## src/rtl/eq_pkg.sv

```systemverilog
// Shared constants, address map and FSM state type for the EQ
// coefficient scheduler slice.
package eq_pkg;

  localparam int NUM_COEFFS      = 15;
  localparam int TIMEOUT_DEFAULT = 4096;

  localparam logic signed [15:0] COEFF_ONE = 16'sh4000;

  localparam logic [3:0] LOW_B0  = 4'd0;
  localparam logic [3:0] LOW_B1  = 4'd1;
  localparam logic [3:0] LOW_B2  = 4'd2;
  localparam logic [3:0] LOW_A1  = 4'd3;
  localparam logic [3:0] LOW_A2  = 4'd4;
  localparam logic [3:0] MID_B0  = 4'd5;
  localparam logic [3:0] MID_B1  = 4'd6;
  localparam logic [3:0] MID_B2  = 4'd7;
  localparam logic [3:0] MID_A1  = 4'd8;
  localparam logic [3:0] MID_A2  = 4'd9;
  localparam logic [3:0] HIGH_B0 = 4'd10;
  localparam logic [3:0] HIGH_B1 = 4'd11;
  localparam logic [3:0] HIGH_B2 = 4'd12;
  localparam logic [3:0] HIGH_A1 = 4'd13;
  localparam logic [3:0] HIGH_A2 = 4'd14;
  localparam logic [3:0] ADDR_INVALID = 4'd15;

  typedef enum logic [1:0] {
    IDLE,
    PENDING,
    SWAP
  } state_t;

  // Passthrough biquad: b0 = 1.0, everything else 0.
  function automatic logic signed [15:0] coeff_rst(input int idx);
    return ((idx % 5) == 0) ? COEFF_ONE : 16'sh0000;
  endfunction

endpackage

```

## src/rtl/lrclk_edge_sync.sv

```systemverilog
// Brings the audio L/R clock into the clk domain (2 flops) and
// flags its rising edge, i.e. the start of each left sample.
// Ports: clk, reset (sync, active-low), l_r_clk (async in),
//        lr_rise (one clk-cycle pulse per frame boundary).
module lrclk_edge_sync (
  input  logic clk,
  input  logic reset,
  input  logic l_r_clk,
  output logic lr_rise
);

  logic [1:0] r_sync;
  logic       r_prev;

  always_ff @(posedge clk) begin
    if (!reset) begin
      r_sync <= 2'b00;
      r_prev <= 1'b0;
    end else begin
      r_sync <= {r_sync[0], l_r_clk};
      r_prev <= r_sync[1];
    end
  end

  assign lr_rise = r_sync[1] & ~r_prev;

endmodule

```

## src/rtl/eq_coeff_scheduler.sv

```systemverilog
// Double-buffered 3-band biquad coefficient bank: host writes a
// shadow bank; a commit swaps it live on the next L/R frame edge.
// Ports: clk, reset (sync, active-low), l_r_clk, wr_valid/wr_ready/
//   wr_addr/wr_data (shadow writes), commit_req, commit_done, busy,
//   addr_err, timeout_err, and the 15 live coefficients.
module eq_coeff_scheduler
  import eq_pkg::*;
#(
  parameter int TIMEOUT_CYCLES = TIMEOUT_DEFAULT
) (
  input  logic               clk,
  input  logic               reset,
  input  logic               l_r_clk,
  input  logic               wr_valid,
  output logic               wr_ready,
  input  logic [3:0]         wr_addr,
  input  logic signed [15:0] wr_data,
  input  logic               commit_req,
  output logic               commit_done,
  output logic               busy,
  output logic               addr_err,
  output logic               timeout_err,
  output logic signed [15:0] low_b0,
  output logic signed [15:0] low_b1,
  output logic signed [15:0] low_b2,
  output logic signed [15:0] low_a1,
  output logic signed [15:0] low_a2,
  output logic signed [15:0] mid_b0,
  output logic signed [15:0] mid_b1,
  output logic signed [15:0] mid_b2,
  output logic signed [15:0] mid_a1,
  output logic signed [15:0] mid_a2,
  output logic signed [15:0] high_b0,
  output logic signed [15:0] high_b1,
  output logic signed [15:0] high_b2,
  output logic signed [15:0] high_a1,
  output logic signed [15:0] high_a2
);

  localparam int CW = $clog2(TIMEOUT_CYCLES) + 1;
  localparam logic [CW-1:0] CNT_LAST = CW'(TIMEOUT_CYCLES - 1);

  state_t             r_state;
  logic [CW-1:0]      r_cnt;
  logic signed [15:0] r_shadow [NUM_COEFFS];
  logic signed [15:0] r_active [NUM_COEFFS];
  logic               r_wr_ready;
  logic               r_commit_done;
  logic               r_busy;
  logic               r_addr_err;
  logic               r_timeout_err;

  logic w_rise;
  logic w_wr_fire;

  lrclk_edge_sync u_sync (
    .clk     (clk),
    .reset   (reset),
    .l_r_clk (l_r_clk),
    .lr_rise (w_rise)
  );

  assign w_wr_fire = wr_valid & r_wr_ready;

  always_ff @(posedge clk) begin
    if (!reset) begin
      r_state       <= IDLE;
      r_cnt         <= '0;
      r_wr_ready    <= 1'b1;
      r_commit_done <= 1'b0;
      r_busy        <= 1'b0;
      r_addr_err    <= 1'b0;
      r_timeout_err <= 1'b0;
      for (int i = 0; i < NUM_COEFFS; i++) begin
        r_shadow[i] <= coeff_rst(i);
        r_active[i] <= coeff_rst(i);
      end
    end else begin
      r_commit_done <= 1'b0;
      unique case (r_state)
        IDLE: begin
          if (commit_req) begin
            r_state       <= PENDING;
            r_busy        <= 1'b1;
            r_wr_ready    <= 1'b0;
            r_cnt         <= '0;
            r_addr_err    <= 1'b0;
            r_timeout_err <= 1'b0;
          end
        end
        PENDING: begin
          // A frame edge wins over a same-cycle timeout.
          if (w_rise || (r_cnt == CNT_LAST)) begin
            r_state       <= SWAP;
            r_active      <= r_shadow;
            r_commit_done <= 1'b1;
            if (!w_rise) r_timeout_err <= 1'b1;
          end else begin
            r_cnt <= r_cnt + CW'(1);
          end
        end
        SWAP: begin
          r_state    <= IDLE;
          r_busy     <= 1'b0;
          r_wr_ready <= 1'b1;
        end
        default: begin
          r_state    <= IDLE;
          r_busy     <= 1'b0;
          r_wr_ready <= 1'b1;
        end
      endcase
      // After the FSM so a write coinciding with commit_req lands
      // in the shadow bank (and its error) before the swap.
      if (w_wr_fire) begin
        if (wr_addr == ADDR_INVALID) r_addr_err <= 1'b1;
        else r_shadow[wr_addr] <= wr_data;
      end
    end
  end

  assign wr_ready    = r_wr_ready;
  assign commit_done = r_commit_done;
  assign busy        = r_busy;
  assign addr_err    = r_addr_err;
  assign timeout_err = r_timeout_err;

  assign low_b0  = r_active[LOW_B0];
  assign low_b1  = r_active[LOW_B1];
  assign low_b2  = r_active[LOW_B2];
  assign low_a1  = r_active[LOW_A1];
  assign low_a2  = r_active[LOW_A2];
  assign mid_b0  = r_active[MID_B0];
  assign mid_b1  = r_active[MID_B1];
  assign mid_b2  = r_active[MID_B2];
  assign mid_a1  = r_active[MID_A1];
  assign mid_a2  = r_active[MID_A2];
  assign high_b0 = r_active[HIGH_B0];
  assign high_b1 = r_active[HIGH_B1];
  assign high_b2 = r_active[HIGH_B2];
  assign high_a1 = r_active[HIGH_A1];
  assign high_a2 = r_active[HIGH_A2];

endmodule

```

## config.mk

```make
export PLATFORM = asap7
export DESIGN_NAME = eq_coeff_scheduler
export DESIGN_NICKNAME = d
export VERILOG_FILES = /design/src/rtl/eq_pkg.sv /design/src/rtl/lrclk_edge_sync.sv /design/src/rtl/eq_coeff_scheduler.sv
export SDC_FILE = /design/constraint.sdc
export NUM_CORES = 1
export LEC_CHECK = 0
export BUFFER_PORTS_ARGS = -buffer_cell BUFx2_ASAP7_75t_R
export CORE_ASPECT_RATIO = 1.5
export CORE_MARGIN = 3
export CORE_UTILIZATION = 45
export CORNER = TC
export CTS_CLUSTER_SIZE = 25
export DETAILED_ROUTE_END_ITERATION = 16
export HOLD_SLACK_MARGIN = 8.0
export PLACE_DENSITY_LB_ADDON = 0.08
export SYNTH_ARGS = -nofsm -noshare
export SYNTH_HDL_FRONTEND = slang
export SYNTH_SLANG_ARGS = --single-unit
```

## constraint.sdc

```tcl
# times in ps, capacitances in fF
create_clock -name clk -period 920 [get_ports clk]
set_clock_uncertainty 15 [all_clocks]
set_input_delay 138 -clock clk [delete_from_list [all_inputs] [get_ports clk]]
set_output_delay 138 -clock clk [all_outputs]
set_load 0.5 [all_outputs]
```

## asap7_excerpts/config.mk

```make
# Some lines of asap7/config.mk
# A value set with ?= is a default, which the design's own settings replace.
export DONT_USE_CELLS          = *x1p*_ASAP7* *xp*_ASAP7*
export DONT_USE_CELLS          += SDF* ICG*
export IO_PLACER_H             ?= M4
export IO_PLACER_V             ?= M5
export MIN_ROUTING_LAYER       ?= M2
export MIN_CLK_ROUTING_LAYER   ?= M4
export MAX_ROUTING_LAYER       ?= M7
```

## asap7_excerpts/tech.lef

```lef
# Some lines of asap7/lef/asap7_tech_1x_201209.lef
LAYER M2
  TYPE ROUTING ;
  DIRECTION HORIZONTAL ;
  WIDTH 0.018 ;
  PITCH 0.045 0.036 ;
END M2
LAYER M3
  TYPE ROUTING ;
  DIRECTION VERTICAL ;
  PITCH 0.036 ;
  WIDTH 0.018 ;
END M3
LAYER M4
  TYPE ROUTING ;
  DIRECTION HORIZONTAL ;
  PITCH 0.048 ;
  WIDTH 0.024 ;
END M4
LAYER M5
  TYPE ROUTING ;
  DIRECTION VERTICAL ;
  PITCH 0.048 ;
  WIDTH 0.024 ;
END M5
LAYER M6
  TYPE ROUTING ;
  DIRECTION HORIZONTAL ;
  PITCH 0.064 ;
  WIDTH 0.032 ;
END M6
LAYER M7
  TYPE ROUTING ;
  DIRECTION VERTICAL ;
  PITCH 0.064 ;
  WIDTH 0.032 ;
  TYPE ROUTING ;
  DIRECTION VERTICAL ;
END M7
# Some lines of asap7/lef/asap7sc7p5t_28_R_1x_220121a.lef
SITE asap7sc7p5t
  CLASS CORE ;
  SIZE 0.054 BY 0.270 ;
END asap7sc7p5t
```

## asap7_excerpts/setRC.tcl

```tcl
# Some lines of asap7/setRC.tcl
# Resistance in kohm and capacitance in fF, per um of wire. Final timing uses extracted values instead.
set_layer_rc -layer M2 -resistance 4.62311E-02 -capacitance 1.84542E-01
set_layer_rc -layer M3 -resistance 3.63251E-02 -capacitance 1.53955E-01
set_layer_rc -layer M4 -resistance 2.03083E-02 -capacitance 1.89434E-01
set_layer_rc -layer M5 -resistance 1.93005E-02 -capacitance 1.71593E-01
set_layer_rc -layer M6 -resistance 1.18619E-02 -capacitance 1.76146E-01
set_layer_rc -layer M7 -resistance 1.25311E-02 -capacitance 1.47030E-01
set_wire_rc -signal -resistance 3.23151E-02 -capacitance 1.73323E-01
set_wire_rc -clock -resistance 5.13971E-02 -capacitance 1.44549E-01
```

## asap7_excerpts/cells.lib

```liberty
/* Excerpt of the cell library that the flow read, with its values unchanged. It holds, for a
   selection of cell families, the type with the most instances after synthesis. It also covers part
   of the worst setup path after layout. Some of that path's arcs have their delay table, with only
   the index points near the path's slews and loads. Units and nominal conditions, the same in each
   file, are given once. Everything else is left out. */
/* asap7/lib/NLDM/asap7sc7p5t_AO_RVT_TT_nldm_211120.lib.gz */
library (asap7sc7p5t_AO_RVT_TT_nldm_211120) {
  delay_model : table_lookup;
  capacitive_load_unit (1,ff);
  leakage_power_unit : "1pW";
  time_unit : "1ps";
  voltage_unit : "1V";
  input_threshold_pct_fall : 50;
  input_threshold_pct_rise : 50;
  nom_temperature : 25;
  nom_voltage : 0.7;
  output_threshold_pct_fall : 50;
  output_threshold_pct_rise : 50;
  slew_lower_threshold_pct_fall : 10;
  slew_lower_threshold_pct_rise : 10;
  slew_upper_threshold_pct_fall : 90;
  slew_upper_threshold_pct_rise : 90;
  operating_conditions (PVT_0P7V_25C) {
    process : 1;
    temperature : 25;
    voltage : 0.7;
  }
  cell (AO21x1_ASAP7_75t_R) {
    area : 0.08748;
    leakage_power () {
      value : 121.333;
    }
    pin (Y) {
      direction : output;
      function : "(A1 * A2) + (B)";
    }
    pin (A1) {
      direction : input;
      capacitance : 0.556025;
    }
    pin (A2) {
      direction : input;
      capacitance : 0.57002;
    }
    pin (B) {
      direction : input;
      capacitance : 0.570737;
    }
  }
}
/* asap7/lib/NLDM/asap7sc7p5t_INVBUF_RVT_TT_nldm_220122.lib.gz */
library (asap7sc7p5t_INVBUF_RVT_TT_nldm_211120) {
  lu_table_template (delay_template_7x7_x1) {
    variable_1 : input_net_transition;
    variable_2 : total_output_net_capacitance;
  }
  cell (BUFx10_ASAP7_75t_R) {
    area : 0.20412;
    pin (Y) {
      direction : output;
      function : "A";
      timing () {
        related_pin : "A";
        timing_sense : positive_unate;
        timing_type : combinational;
        cell_fall (delay_template_7x7_x1) {
          index_1 ("40, 80, 160");
          index_2 ("92.16, 184.32");
          values ( \
            "66.3514, 97.2964", \
            "77.7196, 108.656", \
            "93.6286, 124.613" \
          );
        }
      }
    }
    pin (A) {
      direction : input;
      capacitance : 1.20694;
    }
  }
  cell (INVx1_ASAP7_75t_R) {
    area : 0.04374;
    leakage_power () {
      value : 51.1588;
    }
    pin (Y) {
      direction : output;
      function : "!A";
    }
    pin (A) {
      direction : input;
      capacitance : 0.619928;
    }
  }
}
/* asap7/lib/NLDM/asap7sc7p5t_OA_RVT_TT_nldm_211120.lib.gz */
library (asap7sc7p5t_OA_RVT_TT_nldm_211120) {
  lu_table_template (delay_template_7x7_x1) {
    variable_1 : input_net_transition;
    variable_2 : total_output_net_capacitance;
  }
  cell (OA211x2_ASAP7_75t_R) {
    area : 0.11664;
    leakage_power () {
      value : 158.446;
    }
    pin (Y) {
      direction : output;
      function : "(A1 * B * C) + (A2 * B * C)";
      timing () {
        related_pin : "A2";
        timing_sense : positive_unate;
        timing_type : combinational;
        cell_fall (delay_template_7x7_x1) {
          index_1 ("160, 320");
          index_2 ("1.44, 2.88, 5.76");
          values ( \
            "68.507, 72.948, 79.8174", \
            "90.3945, 95.163, 102.684" \
          );
        }
      }
    }
    pin (A1) {
      direction : input;
      capacitance : 0.488092;
    }
    pin (A2) {
      direction : input;
      capacitance : 0.516908;
    }
    pin (B) {
      direction : input;
      capacitance : 0.393812;
    }
    pin (C) {
      direction : input;
      capacitance : 0.404454;
    }
  }
}
/* asap7/lib/NLDM/asap7sc7p5t_SEQ_RVT_TT_nldm_220123.lib */
library (asap7sc7p5t_SEQ_RVT_TT_nldm_220123) {
  lu_table_template (delay_template_7x7) {
    variable_1 : input_net_transition;
    variable_2 : total_output_net_capacitance;
  }
  cell (DFFHQNx1_ASAP7_75t_R) {
    area : 0.2916;
    leakage_power () {
      value : 229.737;
    }
    pin (QN) {
      direction : output;
      function : "IQN";
      timing () {
        related_pin : "CLK";
        timing_sense : non_unate;
        timing_type : rising_edge;
        cell_fall (delay_template_7x7) {
          index_1 ("10, 20");
          index_2 ("2.88, 5.76");
          values ( \
            "60.6831, 73.1098", \
            "63.9543, 76.3841" \
          );
        }
      }
    }
    pin (CLK) {
      direction : input;
      capacitance : 0.474736;
    }
    pin (D) {
      direction : input;
      capacitance : 0.558822;
    }
    ff (IQN,IQNN) {
      clocked_on : "CLK";
      next_state : "!D";
    }
  }
}
/* asap7/lib/NLDM/asap7sc7p5t_SIMPLE_RVT_TT_nldm_211120.lib.gz */
library (asap7sc7p5t_SIMPLE_RVT_TT_nldm_211120) {
  lu_table_template (delay_template_7x7_x1) {
    variable_1 : input_net_transition;
    variable_2 : total_output_net_capacitance;
  }
  cell (NAND2x1_ASAP7_75t_R) {
    area : 0.08748;
    leakage_power () {
      value : 91.2355;
    }
    pin (Y) {
      direction : output;
      function : "(!A) + (!B)";
    }
    pin (A) {
      direction : input;
      capacitance : 0.990183;
    }
    pin (B) {
      direction : input;
      capacitance : 0.990331;
    }
  }
  cell (OR3x1_ASAP7_75t_R) {
    area : 0.08748;
    pin (Y) {
      direction : output;
      function : "(A) + (B) + (C)";
      timing () {
        related_pin : "A";
        timing_sense : positive_unate;
        timing_type : combinational;
        cell_fall (delay_template_7x7_x1) {
          index_1 ("40, 80");
          index_2 ("2.88, 5.76, 11.52");
          values ( \
            "44.7739, 55.0552, 74.2353", \
            "53.1983, 63.8639, 83.2008" \
          );
        }
      }
    }
    pin (A) {
      direction : input;
      capacitance : 0.591509;
    }
    pin (B) {
      direction : input;
      capacitance : 0.553062;
    }
    pin (C) {
      direction : input;
      capacitance : 0.553348;
    }
  }
}
```

== The excerpt's cells in the synthesized netlist ==
{| class="wikitable"
|+ Instances and area
! cell !! number !! area (um^2)
|-
| INVx1 || 508 || 22.220
|-
| DFFHQNx1 || 503 || 146.675
|-
| OA211x2 || 477 || 55.637
|-
| NAND2x1 || 319 || 27.906
|-
| AO21x1 || 189 || 16.534
|-
| OR3x1 || 11 || 0.962
|-
| types not in the excerpt (23) || 259 || 23.663
|-
| total || 2,266 || 293.597
|}

== Slew, load and delay along the final worst setup path ==
With extracted wires. A load is pins plus wire; the timer also models wire resistance, so a delay can differ from the table's value at that load.

* Path kind: reg2reg
* Launch clock arrival: 96.2 ps

{| class="wikitable"
|+ Arc by arc
! cell !! timing arc !! edge in and out !! input wire delay (ps) !! input transition (ps) !! output load (fF) !! arc delay (ps)
|-
| DFFHQNx1 || CLK->QN || rise->fall || 0.0 || 18.4 || 3.85 || 67.4
|-
| OR3x1 || A->Y || fall->fall || 0.4 || 42.7 || 4.64 || 51.4
|-
| OR4x1 || D->Y || fall->fall || 0.5 || 40.0 || 3.71 || 56.6
|-
| OA31x2 || A1->Y || fall->fall || 0.3 || 35.7 || 23.66 || 65.4
|-
| BUFx10 || A->Y || fall->fall || 7.7 || 97.4 || 105.37 || 57.4
|-
| OA211x2 || A2->Y || fall->fall || 96.1 || 306.7 || 0.68 || 86.1
|}

* Arrival: 585.6 ps
* Required time: 988.7 ps
* Path slack: 403.1 ps

==> summary.txt <==
Critical path
  • Slowest CP cell: OA211x2
  • Crit-path cells: OR3x1, OR4x1, OA31x2, BUFx10, OA211x2
  • Largest stage delay, worst path: between 80 and 90 ps
  • Max FO, Critical Path: 119
  • CP arrival: approximately 590 ps
  • Flop2flop setup slack: ~400 ps
  • Crit path capture type: flip-flop
  • Startpoint types: flip-flop
  • Kind of critical path: reg -> reg
  • Cell family with most CP delay: compound AO/OA/AOI/OAI gates
  • CP required: a little under 1000 ps
  • Crit path buffers/inverters: 1

Synthesis
  • Avg Cell Area, Syn: ~0.13 um^2
  • Syn Inst Count: 2266
  • Synth Warn #: 1
  • Async SR Flop Fraction: 0
  • FF+latch count, synth: between 500 and 600
  • Synth Cell Area: about 290 um^2
  • Syn nets: 2291
  • Post-synthesis sequential area ratio: 0.4996
  • Top_reg_cell synth: DFFHQNx1
  • Distinct cells, synth: 29

Timing
  • Min Tclk post-route: approximately 520 ps
  • Hold Fails Final Rpt: 0
  • Slew @ Worst Pin: around 320 ps
  • Total negative slack: 0 ps
  • Slew margin rel.: 0.006646
  • Setup violations, final: 0
  • Unrepaired setup endpoints after global routing: no
  • Fmax: 1935 MHz
  • Slew Viols, Final: 0
  • Hold_ws: approximately 34 ps
  • Final period util: 0.5618
  • Final WS setup: around 400 ps

Global route
  • Largest net degree at the start of global routing: 257
  • Tot GR Track Use: 0.08170
  • GR Overflow Total: 0
  • Number of global-route vias before repair: approximately 17000
  • First-pass GRT wire length: 10.50 mm

Clock tree
  • Clock-pin slew on the worst setup and hold paths: 18 ps
  • Longest Clk Path Bufs: 3
  • Clock latency on the worst-skew pair: ~99 ps
  • CTS root buf: BUFx8
  • Postcts setup bufs: 0
  • Htree depth: 1
  • CTS tree: built
  • CTS Sinks: ~500
  • Post_cts resized: 0
  • Cts bufs inserted: 25
  • Post-CTS Hold Buffers: 0

Route
  • M2 wire length: 2.895 mm
  • Routed wl M3: between 3 and 4 mm
  • Via count: 19590
  • WL final: just over 7 mm
  • Wire per inst: approximately 2.7 um
  • Antenna viol nets, final: 0
  • Vias per cell: around 7.5
  • TritonRoute pass-1 iters: 4
  • Length of routed M4 wiring: about 750 um
  • DR iter-0 viols: around 730
  • Drc violations: 0

Final layout
  • Share of layout cells above drive strength 1: 0.3432
  • NumNets Final: around 2400
  • Max reg flops: 240
  • Biggest register: r_shadow
  • Cell area after layout: 315.2 um^2
  • Final Core Density: 0.4926
  • Commonest non-fill, non-tap cell in the layout: INVx1
  • Cell Count, Final, Fillers Out: between 2000 and 3000
  • Antenna cells: 0
  • Multi-input logic area: ~110 um^2
  • Filler instances: 3349
  • Seq. cell area: between 100 and 150 um^2
  • Commonest cells after routing, fill and taps aside: INVx1, DFFHQNx1, OA211x2
  • Area growth from synthesis to layout: 7.355%

Power
  • Maximum vdd ir drop: roughly 1.9 mV
  • Leak: ~320 nW
  • PwrDens: 3769 nW/um^2
  • Total Power: ~1.2 mW

Placement
  • DP Worst Slack: 427.7 ps
  • I/O Buffers: approximately 270
  • Dpl hpwl: between 4 and 5 mm
  • DP Area: between 300 and 400 um^2
  • GPL Wtd Cong: ~0.55
  • DP Cell Count: between 2000 and 3000

Floorplan
  • Io pins: 270
  • Initial core utilization: 0.4588
  • Width of the die: approximately 27 um
  • Core box area: roughly 640 um^2
  • Die Area: between 1000 and 1500 um^2
  • Die Ht: roughly 37 um
  • Cell Rows: 114

Min path
  • Hold crit path type: reg -> reg

Flow run
  • Max Cap Viol: 0

Outcome
  • Status: finished clean
==> path summary, 6_finish.rpt <==
path	from	cells past startpoint	endpoint
worst min-delay path	u_sync.r_sync[0]$_SDFF_PN0_	1	u_sync.r_sync[1]$_SDFF_PN0_
worst min register to register	u_sync.r_sync[0]$_SDFF_PN0_	1	u_sync.r_sync[1]$_SDFF_PN0_
worst max-delay path	r_cnt[0]$_SDFFE_PN0P_	5	mid_a2[2]$_SDFFE_PN0P_
worst max register to register	r_cnt[0]$_SDFFE_PN0P_	5	mid_a2[2]$_SDFFE_PN0P_
==> final cells by class <==
type / count / area share
clock buffer: 37 / 0.02919
sequential: 503 / 0.4654
clock inverter: 3 / 0.0006939
multi-input combinational: 1067 / 0.3442
inverter: 508 / 0.07050
timing repair buffer: 283 / 0.06902
tap: 228 / 0.02109
==> cells by family (layout without fill, tap and decap cells) <==
family / after synthesis / after routing / synth area share
buf+inv: 696 / 831 / 0.1310
simple gates: 383 / 383 / 0.1152
flops: 503 / 503 / 0.4996
compound gates: 684 / 684 / 0.2543
==> cells in the mapped netlist (all sizes together) (2+ instances only) <==
| master | instances | share of area |
|---|---|---|
| AND2 | 11 | 0.0033 |
| AND3 | 10 | 0.0030 |
| AND4 | 5 | 0.0017 |
| AND5 | 2 | 0.00079 |
| AO21 | 189 | 0.056 |
| AO32 | 3 | 0.0012 |
| BUF | 188 | 0.055 |
| DFFHQN | 503 | 0.50 |
| INV | 508 | 0.076 |
| NAND2 | 319 | 0.095 |
| NOR2 | 8 | 0.0024 |
| OA21 | 3 | 0.0010 |
| OA211 | 477 | 0.19 |
| OAI21 | 4 | 0.0016 |
| OR2 | 8 | 0.0024 |
| OR3 | 11 | 0.0033 |
| OR4 | 6 | 0.0021 |
| OR5 | 3 | 0.0012 |
==> layer usage <==
metal  vias up  share of wire  GRT usage
M7           -              0          0
M6           0              0          0
M5           0          0.024    0.01298
M4         185           0.10    0.03323
M3        1026           0.47     0.1619
M2       10790           0.40     0.1885
M1        7591              -          -
==> power breakdown <==
| part | internal, mW | total, mW | switching, mW | leakage (nW) |
|---|---|---|---|---|
| Sequential | 0.668 | 0.677 | 0.00865 | 111 |
| Clock | 0.208 | 0.424 | 0.215 | 14.4 |
| Combinational | 0.0372 | 0.0871 | 0.0497 | 190 |
| Total | 0.914 | 1.19 | 0.274 | 315 |
(Power assumes the default switching activity.)
